===== src/rtl/axil_dma_cfg_writer.sv =====
// Table-driven AXI4-Lite write master that programs DMA registers from NUM_TASK request slots.
// Optional response watchdog is built when AXIL_WR_TIMEOUT_EN is defined.
module axil_dma_cfg_writer #(
  parameter int ADDR_W    = 32,
  parameter int DATA_W    = 32,
  parameter int NUM_TASK  = 8,
  parameter int TIMEOUT_W = 16
) (
  input  logic                         clk,
  input  logic                         reset,
  output logic [ADDR_W-1:0]            m_axi_awaddr,
  output logic                         m_axi_awvalid,
  input  logic                         m_axi_awready,
  output logic [DATA_W-1:0]            m_axi_wdata,
  output logic [DATA_W/8-1:0]          m_axi_wstrb,
  output logic                         m_axi_wvalid,
  input  logic                         m_axi_wready,
  input  logic [1:0]                   m_axi_bresp,
  input  logic                         m_axi_bvalid,
  output logic                         m_axi_bready,
  input  logic [ADDR_W-1:0]            base_addr,
  input  logic [NUM_TASK-1:0]          task_req,
  input  logic [NUM_TASK*ADDR_W-1:0]   task_offset,
  input  logic [NUM_TASK*DATA_W-1:0]   task_data,
  output logic [NUM_TASK-1:0]          task_done,
  output logic [NUM_TASK-1:0]          task_err,
  output logic                         busy,
  input  logic [TIMEOUT_W-1:0]         timeout_cycles
);

  localparam int IDX_W = (NUM_TASK > 1) ? $clog2(NUM_TASK) : 1;

  typedef enum logic [1:0] {IDLE, ISSUE, RESP, DONE} state_t;

  state_t            state;
  logic [IDX_W-1:0]  idx;
  logic [IDX_W-1:0]  sel_idx;
  logic [ADDR_W-1:0] sel_off;
  logic [DATA_W-1:0] sel_data;
  logic              aw_fin;
  logic              w_fin;
  logic              tmo_hit;

  // Descending scan so the lowest requesting slot wins.
  always_comb begin
    sel_idx  = '0;
    sel_off  = '0;
    sel_data = '0;
    for (int i = NUM_TASK - 1; i >= 0; i--) begin
      if (task_req[i]) begin
        sel_idx  = IDX_W'(i);
        sel_off  = task_offset[i*ADDR_W +: ADDR_W];
        sel_data = task_data[i*DATA_W +: DATA_W];
      end
    end
  end

  assign aw_fin = ~m_axi_awvalid | m_axi_awready;
  assign w_fin  = ~m_axi_wvalid  | m_axi_wready;

`ifdef AXIL_WR_TIMEOUT_EN
  logic [TIMEOUT_W-1:0] tmo_cnt;
  logic [TIMEOUT_W-1:0] tmo_inc;
  logic                 unused_bits;

  assign tmo_inc = (&tmo_cnt) ? tmo_cnt : tmo_cnt + {{(TIMEOUT_W-1){1'b0}}, 1'b1};
  assign tmo_hit = (timeout_cycles != '0) && (tmo_inc == timeout_cycles);
  assign unused_bits = m_axi_bresp[0];

  always_ff @(posedge clk or negedge reset) begin
    if (!reset) begin
      tmo_cnt <= '0;
    end else if (state == IDLE) begin
      if (|task_req) tmo_cnt <= '0;
    end else if (state == ISSUE || state == RESP) begin
      tmo_cnt <= tmo_inc;
    end
  end
`else
  logic unused_bits;

  assign tmo_hit     = 1'b0;
  assign unused_bits = ^{m_axi_bresp[0], timeout_cycles};
`endif

  always_ff @(posedge clk or negedge reset) begin
    if (!reset) begin
      state         <= IDLE;
      idx           <= '0;
      m_axi_awaddr  <= '0;
      m_axi_awvalid <= 1'b0;
      m_axi_wdata   <= '0;
      m_axi_wstrb   <= '0;
      m_axi_wvalid  <= 1'b0;
      m_axi_bready  <= 1'b0;
      task_done     <= '0;
      task_err      <= '0;
      busy          <= 1'b0;
    end else begin
      task_done <= '0;
      task_err  <= '0;
      case (state)
        IDLE: begin
          if (|task_req) begin
            idx           <= sel_idx;
            m_axi_awaddr  <= base_addr + sel_off;
            m_axi_wdata   <= sel_data;
            m_axi_wstrb   <= '1;
            m_axi_awvalid <= 1'b1;
            m_axi_wvalid  <= 1'b1;
            busy          <= 1'b1;
            state         <= ISSUE;
          end
        end
        ISSUE: begin
          if (tmo_hit) begin
            m_axi_awvalid  <= 1'b0;
            m_axi_wvalid   <= 1'b0;
            task_done[idx] <= 1'b1;
            task_err[idx]  <= 1'b1;
            state          <= DONE;
          end else begin
            if (m_axi_awvalid && m_axi_awready) m_axi_awvalid <= 1'b0;
            if (m_axi_wvalid && m_axi_wready)   m_axi_wvalid  <= 1'b0;
            if (aw_fin && w_fin) begin
              m_axi_bready <= 1'b1;
              state        <= RESP;
            end
          end
        end
        RESP: begin
          if (tmo_hit) begin
            m_axi_bready   <= 1'b0;
            task_done[idx] <= 1'b1;
            task_err[idx]  <= 1'b1;
            state          <= DONE;
          end else if (m_axi_bvalid) begin
            m_axi_bready   <= 1'b0;
            task_done[idx] <= 1'b1;
            task_err[idx]  <= m_axi_bresp[1];
            state          <= DONE;
          end
        end
        DONE: begin
          busy  <= 1'b0;
          state <= IDLE;
        end
        default: state <= IDLE;
      endcase
    end
  end

endmodule

===== config.mk =====
export PLATFORM = asap7
export DESIGN_NAME = axil_dma_cfg_writer
export DESIGN_NICKNAME = d
export VERILOG_FILES = /design/src/rtl/axil_dma_cfg_writer.sv
export SDC_FILE = /design/constraint.sdc
export NUM_CORES = 1
export LEC_CHECK = 0
export BUFFER_PORTS_ARGS = -buffer_cell BUFx2_ASAP7_75t_R
export CORE_AREA = 1.2 1.2 21.5 21.7
export CORNER = WC
export CTS_CLUSTER_DIAMETER = 20
export DETAILED_ROUTE_END_ITERATION = 10
export DIE_AREA = 0 0 22.7 22.9
export PLACE_DENSITY = 0.74
export SLEW_MARGIN = 20
export SYNTH_ARGS = -nofsm -noshare
export SYNTH_HDL_FRONTEND = slang
export SYNTH_SLANG_ARGS = --single-unit

===== constraint.sdc =====
# times in ps, capacitances in fF
create_clock -name clk -period 1316 [get_ports clk]
set_input_delay 263.2 -clock clk [delete_from_list [all_inputs] [get_ports clk]]
set_output_delay 263.2 -clock clk [all_outputs]
set_load 2 [all_outputs]

## Yosys cells after proc, flatten, opt, wreduce, memory -nomap -nowiden

Cells that the tools add are included.

| word-level totals | value |
|---|---|
| flip-flop bits (word level) | 90 |
| latch bits | 0 |
| RAM bits | 0 |
| memory bits (read-only) | 0 |
| output and inout port bits | 88 |
| logic and storage cells | 85 |
| memories kept | 0 |

| cells by class | value |
|---|---|
| add/sub/neg operators | 1 |
| multipliers | 0 |
| divide/modulo/power cells | 0 |
| magnitude comparators | 2 |
| eq/ne operators | 8 |
| shifts and indexed selects | 0 |
| muxes and demuxes | 43 |
| bitwise operators | 5 |
| reduce and logical (&&, ||, !) cells | 15 |

Operator list:

| kind | count |
|---|---|
| 2-to-1 mux 32 bit | 16 |
| adder 32 bit | 1 |
| 2-to-1 mux 8 bit | 4 |
| 2-to-1 mux 3 bit | 8 |
| AND reduction 3 bit | 4 |
| != test 2 bit, second input constant | 5 |
| AND 8 bit | 1 |
| case mux 1 bit (2 select lines) | 4 |
| case mux 2 bit (4 select lines) | 1 |
| OR reduction 8 bit | 1 |
| 2-to-1 mux 1 bit | 6 |
| 2-to-1 mux 2 bit | 3 |
| nonzero test 2 bit | 3 |
| == test 2 bit, second input constant | 2 |
| logical AND 1 bit | 4 |
| less-than comparator 3 x 4 -> 1 bit, second input constant | 1 |
| AND reduction 2 bit | 2 |
| demux 1 bit (select 3 bit) | 1 |
| greater-or-equal comparator 3 x 1 -> 1 bit, second input constant | 1 |
| == test 2 x 1 -> 1 bit, second input constant | 1 |
| logical NOT 2 bit | 1 |
| inverter 1 bit | 2 |
| bitwise OR 1 bit | 2 |

## Logic depth before layout (Yosys ltp)

Gate-level depths: netlist of run 1.

| logic depth | value |
|---|---|
| depth after elaboration | 9 |
| depth in mapped cells | 18 |
| depth with buffers taken out | 14 |

## Worst setup path before layout of run 1

OpenSTA, ideal clock, no wires.

| path | value |
|---|---|
| path type | input port to flip-flop |
| start point | input port task_req[5] |
| end point | register m_axi_awaddr[28] |
| library setup time | 34.7 ps |
| arrival time | 981.6 ps |
| required time | 1281.3 ps |
| setup slack | 299.7 ps |
| cell stages on the path | 17 |
| buffers on the path | 4 |
| cell sequence | BUFx6f BUFx4f BUFx3 AO221x1 OAI21x1 AND3x1 BUFx2 FAx1 OA211x2 OR4x1 AO211x2 OA21x2 OA21x2 AO211x2 OA211x2 XOR2x2 AO21x1 |

| on the way | value |
|---|---|
| cells in the longest elaborated chain, start to end | 7 |
| elaborated cells on any way between the ends | 9 |
| those cells by class | 1 x add/sub; 6 x mux; 2 x reduce/logical |

Ends and longest elaborated chain:

| what | RTL line | RTL |
|---|---|---|
| start: declaration | 22 | `input logic [NUM_TASK-1:0] task_req,` |
| 2-to-1 mux 32 bit (6 in a row) | 50 | `if (task_req[i]) begin` |
| adder 32 bit | 106 | `m_axi_awaddr <= base_addr + sel_off;` |
| end signal: assignment | 106 |  |
| end: declaration | 11 | `output logic [ADDR_W-1:0] m_axi_awaddr,` |

Several ways; a longest one is shown, not always the timed one.
A chain may end at the register's enable or synchronous reset.

## Worst setup path in the final report of run 1

| path | value |
|---|---|
| start point | input port task_req[0] |
| end point | register m_axi_awaddr[28] |

| on the way | value |
|---|---|
| cells in the longest elaborated chain, start to end | 2 |
| elaborated cells on any way between the ends | 4 |
| those cells by class | 1 x add/sub; 1 x mux; 2 x reduce/logical |

Ends and longest elaborated chain:

| what | RTL line |
|---|---|
| 2-to-1 mux 32 bit / OR reduction 8 bit (equally long branches) | 50, 104 |
| adder 32 bit / AND reduction 2 bit (equally long branches) | n/a |

Several ways; a longest one is shown, not always the timed one.

==> results.ini, run 1 <==
[synthesis]
synth_area_leaders = DFFASRHQNx1 20%, OA21x2 6.9%, AO21x1 6.6%, AO221x1 6.4%, OA211x2 5.7%
ys_top_cells_by_count = 138 x INVx1, 128 x AO21x1, 114 x OA21x2, 106 x AND2x2, 90 x DFFASRHQNx1
ys_seq_area_share_pct = 20.12
synthDistinctLibCells = 50
synth_most_common_cell = INVx1
synth_top_area_share_pct = 20.12
avgSynthCellArea_um2 = 0.1238
async_reset_ff_share_pct = 100.0
ys_ff_latch = 90
syn_inst = 1370
ys.flop_type = DFFASRHQNx1
ys_warn_count = 1
yosysTopAreaCell = DFFASRHQNx1
netlist_area_um2 = 169.6

[worst_setup_path]
r2r_slack_ps = 746
worstSetupStartpointType = primary input
critPathSlowestCell = NAND2x1
worst-r2r-cell-count = 6
cp.arrival_ps = 1161
crit_family = compound AO/OA/AOI/OAI gates
reg2reg_to = m_axi_wdata[12]$_DFFE_PN0P_
crit_type = in2reg
crit_path_max_incr_delay_ps = 136
worst_ep_required_time_ps = 1386
cp-end-kind = flip-flop
worstReg2RegStart = state[1]$_DFFE_PN0P_
worstPathCellList = BUFx2, INVx3, NAND2x1, OA22x2, AND2x2, FAx1, OA211x2, OR4x1, AO211x2, OA21x2, OA21x2, AO211x2, OA211x2, XOR2x2, AO21x1
path_max_fanout = 36
path_buf_inv = 2

[run]
maxCapViolCount = 0

[place]
hpwl_mm = 5.921
routabilityCongestion = 0.6656
port_buffers = 645

[detailed_routing]
drtIter0Drc = 528
via_per_inst = 8.213
wl_m4_mm = 1.498
wl_per_cell_um = 3.300
wl_m3_mm = 2.992
m2_length_mm = 2.150
drt-total-wl_mm = 7.221
vias = 17970
antenna_left = 0
dr.pass1.iters = 7
drc_errors = 0

[clocking]
ctsHoldBuffers = 0
cts.sinks = 90
cts.clk_slew.worst_paths_ps = 47
htreeDepth = 3
clk_latency_ps = 97
cts-root-buf = BUFx4
cts-resized-gates = 0
postCtsSetupBuffers = 0
cts_tree = done
clockBufferDepth = 2
cts_inserted_buffers = 9

[hold_path]
whs_endpoint = m_axi_awaddr[20]$_DFFE_PN0P_
worstHoldPathCells = 1
hold_path.class = reg2reg
hold_start = m_axi_awaddr[20]$_DFFE_PN0P_

[sta]
setup_tns_ps = 0
worstMarginPinSlew_ps = 249.5
max_slew_margin_pct = 22.03
hold_viol_final = 0
drv_slew = 0
period_share_pct = 82.89
max_freq_mhz = 916.7
fin_crit_ps = 1091
grt_setup_unrepaired = no
setup_viol = 0
skew_ps = 6.694

[power]
power.density_nw_per_um2 = 2011
p_leak_nw = 2222
total_power_w = 0.0004423
ir_drop_v = 0.0008117

[layout]
antenna_cells = 0
area_growth_pct = 29.68
nets = 2610
final_layout_size_suffix_gt1_share_pct = 58.24
fillers = 2298

[floorplanning]
ios = 663
die_x_um = 22.70
num_rows = 75
die_y_um = 22.90
dieArea_um2 = 519.8
core_area_um2 = 410.1
initial_utilization_pct = 41.36

[global_routing]
grt_max_degree = 72
grt_pass1_wl_mm = 10.11
track_usage_pct = 15.92
overflow = 0
grt_pass1_vias = 16570

[outcome]
status = finished, final reports clean

==> placed cells by master, fill, tap and decap left out, types with 19 or more instances in the layout <==
cell type / count
NAND2x1: 63
INVx1: 137
AO221x1: 74
OA222x2: 21
OA21x2: 114
OR2x2: 19
DFFASRHQNx1: 90
XNOR2x2: 35
BUFx2: 663
MAJx2: 28
AND2x2: 106
AOI21x1: 22
OA211x2: 83
TIEHIx1: 90
OR3x1: 64
AND3x1: 33
OAI21x1: 33
NOR2x1: 30
AO21x1: 128
==> how the worst max path moves through the flow <==
stage,cells past startpoint,slack [ps],from,endpoint
4_1_cts,15,227,task_req[0],m_axi_awaddr[28]$_DFFE_PN0P_
3_3_place_gp,15,124,task_req[0],m_axi_awaddr[28]$_DFFE_PN0P_
5_1_grt,15,207,task_req[0],m_axi_awaddr[28]$_DFFE_PN0P_
6_report,15,225,task_req[0],m_axi_awaddr[28]$_DFFE_PN0P_
3_5_place_dp,15,115,task_req[0],m_axi_awaddr[28]$_DFFE_PN0P_
2_1_floorplan,17,300,task_req[5],m_axi_awaddr[28]$_DFFE_PN0P_
==> where the power goes <==
part           switching, W  internal [W]  leakage [nW]
Clock             0.0000238     0.0000162          29.8
Combinational      0.000144      0.000147          1980
Sequential        0.0000101     0.0000996           212
==> state kept, by name, indices dropped and copies added, names as in the netlist, 2 cells and up <==
name          count
m_axi_awaddr     32
m_axi_wdata      32
task_done         8
task_err          8
idx               3
state             2
==> through the flow <==
step	hold WS, ps	util (%)	area [µm²]	cells	setup slack, ps
6_report	102.1	53.64	220.0	2188	225.2
5_1_grt	106.8	53.64	220.0	2188	206.6
4_1_cts	103.1	53.44	219.1	2184	227.1
3_5_place_dp	102.4	52.97	217.2	2169	114.9
3_3_place_gp	101.9	52.84	216.7	2165	123.8
2_1_floorplan	87.52	-	173.5	1459	299.7
==> per-layer routing <==
layer | share of wire, % | vias up | track usage, %
M5 | 7.9 | 14 | 7.257
M3 | 41 | 2018 | 28.37
M2 | 30 | 9196 | 33.13
M7 | 0 | - | 0
M4 | 21 | 441 | 10.31
M1 | - | 6298 | -
M6 | 0.097 | 2 | 0
==> final cells by class <==
cell class / instances / area [µm²] / share of cell area, %
clock inverters: 4 / 0.5978 / 0.2718
flip-flops and latches: 90 / 34.12 / 15.51
multi-input cells: 1019 / 118.5 / 53.88
inverters: 144 / 6.532 / 2.970
repair buffers: 680 / 50.56 / 22.99
clock buffers: 11 / 1.327 / 0.6032
well taps: 150 / 4.374 / 1.989
tie cells: 90 / 3.937 / 1.790
==> logic make-up after synthesis <==
kind of cell	synth area share, %
AOI/OAI and AO/OA	43.23
and+or+nand+nor	19.00
buffers and inverters	9.989
DFF	20.12
xor gates and xnor gates	5.355
adders and majority gates	2.287
other	0.02579
Note: power is estimated with default switching activity, not from simulation.
==> run 2: changes to the inputs <==
--- a/config.mk
+++ b/config.mk
@@ -6,12 +6,12 @@
 export NUM_CORES = 1
 export LEC_CHECK = 0
 export BUFFER_PORTS_ARGS = -buffer_cell BUFx2_ASAP7_75t_R
-export CORE_AREA = 1.2 1.2 21.5 21.7
+export CORE_AREA = 1.2 1.2 21.7 21.9
 export CORNER = WC
 export CTS_CLUSTER_DIAMETER = 20
 export DETAILED_ROUTE_END_ITERATION = 10
-export DIE_AREA = 0 0 22.7 22.9
-export PLACE_DENSITY = 0.74
+export DIE_AREA = 0 0 22.9 23.1
+export PLACE_DENSITY = 0.73
 export SLEW_MARGIN = 20
 export SYNTH_ARGS = -nofsm -noshare
 export SYNTH_HDL_FRONTEND = slang
==> constraint.sdc (replaced) <==
# times in ps, capacitances in fF
create_clock -name clk -period 1115 [get_ports clk]
set_input_delay 223 -clock clk [delete_from_list [all_inputs] [get_ports clk]]
set_output_delay 223 -clock clk [all_outputs]
set_load 2 [all_outputs]
==> run 2 against run 1 <==
Against the previous run: critical path depth is the same; worst setup slack lost 110 ps; clock-buffer cell count shrank 1; final cell count grew 0.37%; critical path type unchanged; largest power group unchanged.
==> results.ini, run 2 (same netlist as run 1, synthesis figures left out) <==
[detailed_routing]
drtIter0Drc = 529  ; was 528
antenna_left = 0  ; unchanged
wl_per_cell_um = 3.316  ; was 3.300 µm
vias = 17990  ; was 17970
drt-total-wl_mm = 7.281  ; was 7.221 mm
via_per_inst = 8.193  ; was 8.213
drc_errors = 0  ; unchanged
dr.pass1.iters = 7  ; unchanged

[clocking]
cts.clk_slew.worst_paths_ps = 46  ; was 47 ps
clk_latency_ps = 102  ; was 97 ps
cts_tree = done  ; unchanged
cts_inserted_buffers = 9  ; unchanged
cts-root-buf = BUFx4  ; unchanged
postCtsSetupBuffers = 0  ; unchanged
htreeDepth = 3  ; unchanged
clockBufferDepth = 2  ; unchanged
cts.sinks = 90  ; unchanged
ctsHoldBuffers = 0  ; unchanged
cts-resized-gates = 0  ; unchanged

[layout]
regArea_um2 = 34.12  ; unchanged
final_layout_size_suffix_gt1_share_pct = 58.37  ; was 58.24%
final_cells = 2196  ; was 2188
antenna_cells = 0  ; unchanged
post-route-util_pct = 52.70  ; was 53.64%
layout_commonest_cell = BUFx2  ; unchanged
top_regs = m_axi_awaddr: 32 flops, m_axi_wdata: 32 flops  ; unchanged
nets = 2615  ; was 2610
area_growth_pct = 30.16  ; was 29.68%
fin_area_um2 = 220.8  ; was 220.0 µm²
layout_common_cells = 670 x BUFx2, 137 x INVx1, 128 x AO21x1  ; was 663 x BUFx2, 137 x INVx1, 128 x AO21x1
fillers = 2287  ; was 2298
multiInputGateArea_um2 = 118.5  ; unchanged

[power]
p_leak_nw = 2224  ; was 2222 nW
ir_drop_v = 0.001780  ; was 0.0008117 V
power.density_nw_per_um2 = 2338  ; was 2011 nW/µm²
total_power_w = 0.0005161  ; was 0.0004423 W

[place]
routabilityCongestion = 0.6436  ; was 0.6656
placed_area_um2 = 217.7  ; was 217.2 µm²
port_buffers = 645  ; unchanged
hpwl_mm = 5.985  ; was 5.921 mm
place_inst = 2178  ; was 2169

[worst_setup_path]
worstSetupStartpointType = primary input  ; unchanged
cp.arrival_ps = 1073  ; was 1161 ps
worst-r2r-cell-count = 4  ; was 6
path_max_fanout = 26  ; was 36
reg2reg_to = m_axi_wdata[2]$_DFFE_PN0P_  ; was m_axi_wdata[12]$_DFFE_PN0P_
cp-end-kind = flip-flop  ; unchanged
worst_ep_required_time_ps = 1191  ; was 1386 ps
r2r_slack_ps = 569  ; was 746 ps
critPathLaunch = task_req[0]  ; unchanged
crit_type = in2reg  ; unchanged
worstReg2RegStart = state[1]$_DFFE_PN0P_  ; unchanged

[sta]
hold_viol_final = 0  ; unchanged
grt_setup_unrepaired = no  ; unchanged
period_share_pct = 89.41
skew_ps = 7.744  ; was 6.694 ps
fin_crit_ps = 996.9
drv_slew = 0  ; unchanged
max_freq_mhz = 1003
setup_viol = 0  ; unchanged
worstMarginPinSlew_ps = 226.9  ; was 249.5 ps
max_slew_margin_pct = 29.11  ; was 22.03%
setup_tns_ps = 0  ; unchanged

[floorplanning]
num_rows = 76  ; was 75
ios = 663  ; unchanged
die_y_um = 23.10  ; was 22.90 µm
initial_utilization_pct = 40.49  ; was 41.36%
core_area_um2 = 418.9  ; was 410.1 µm²
die_x_um = 22.90  ; was 22.70 µm
dieArea_um2 = 529.0  ; was 519.8 µm²

[global_routing]
grt_pass1_vias = 16450  ; was 16570
grt_pass1_wl_mm = 10.12  ; was 10.11 mm
grt_max_degree = 60  ; was 72
track_usage_pct = 15.69  ; was 15.92%
overflow = 0  ; unchanged

[run]
maxCapViolCount = 0  ; unchanged

[hold_path]
whs_endpoint = m_axi_awaddr[20]$_DFFE_PN0P_  ; unchanged
hold_path.class = reg2reg  ; unchanged
worstHoldPathCells = 1  ; unchanged
hold_start = m_axi_awaddr[20]$_DFFE_PN0P_  ; unchanged

[outcome]
status = finished, final reports clean  ; unchanged

run 2: through the flow:
| stage | hold slack, ps | setup WS (ps) |
|---|---|---|
| 2_1_floorplan | 87.52 | 138.9 |
| 3_3_place_gp | 92.27 | 36.36 |
| 3_5_place_dp | 94.32 | 21.40 |
| 4_1_cts | 93.67 | 136.8 |
| 5_1_grt | 99.64 | 111.4 |
| 6_report | 94.54 | 118.1 |
run 2: routing by layer:
metal	global-route usage, %	wire [µm]	up-vias
M3	27.64	2975	1932
M5	6.374	539	0
M4	10.28	1390	436
M6	0	0	0
M7	0	0	-
M1	-	-	6307
M2	33.49	2375	9316
run 2: worst max-delay path, cell delays in order:
cell and delay (ps):
BUFx2 57, INVx3 74, NAND2x1 110, OA22x2 66
AND2x2 39, FAx1 39, OA211x2 73, OR4x1 66
AO211x2 43, OA21x2 48, OA21x2 46, AO211x2 47
OA211x2 53, XOR2x2 51, AO21x1 26
run 2: how the worst max path moves through the flow:
stage / to
6_report: m_axi_awaddr[28]$_DFFE_PN0P_
5_1_grt: m_axi_awaddr[28]$_DFFE_PN0P_
4_1_cts: m_axi_awaddr[28]$_DFFE_PN0P_
3_5_place_dp: m_axi_awaddr[28]$_DFFE_PN0P_
3_3_place_gp: m_axi_awaddr[28]$_DFFE_PN0P_
2_1_floorplan: m_axi_awaddr[28]$_DFFE_PN0P_
run 2: area by class of cell:
cell class	count	area share, %
multi-input cells	1019	53.68
repair buffers	685	23.03
flip-flops and latches	90	15.45
inverters	144	2.959
well taps	152	2.008
tie cells	90	1.783
clock inverters	6	0.5878
clock buffers	10	0.4953
run 2: where the power goes:
group	switching, W	total, W	internal (W)
clock	0.0000310	0.0000481	0.0000171
sequential	0.0000119	0.000130	0.000118
combinational	0.000169	0.000338	0.000168
total	0.000211	0.000516	0.000302
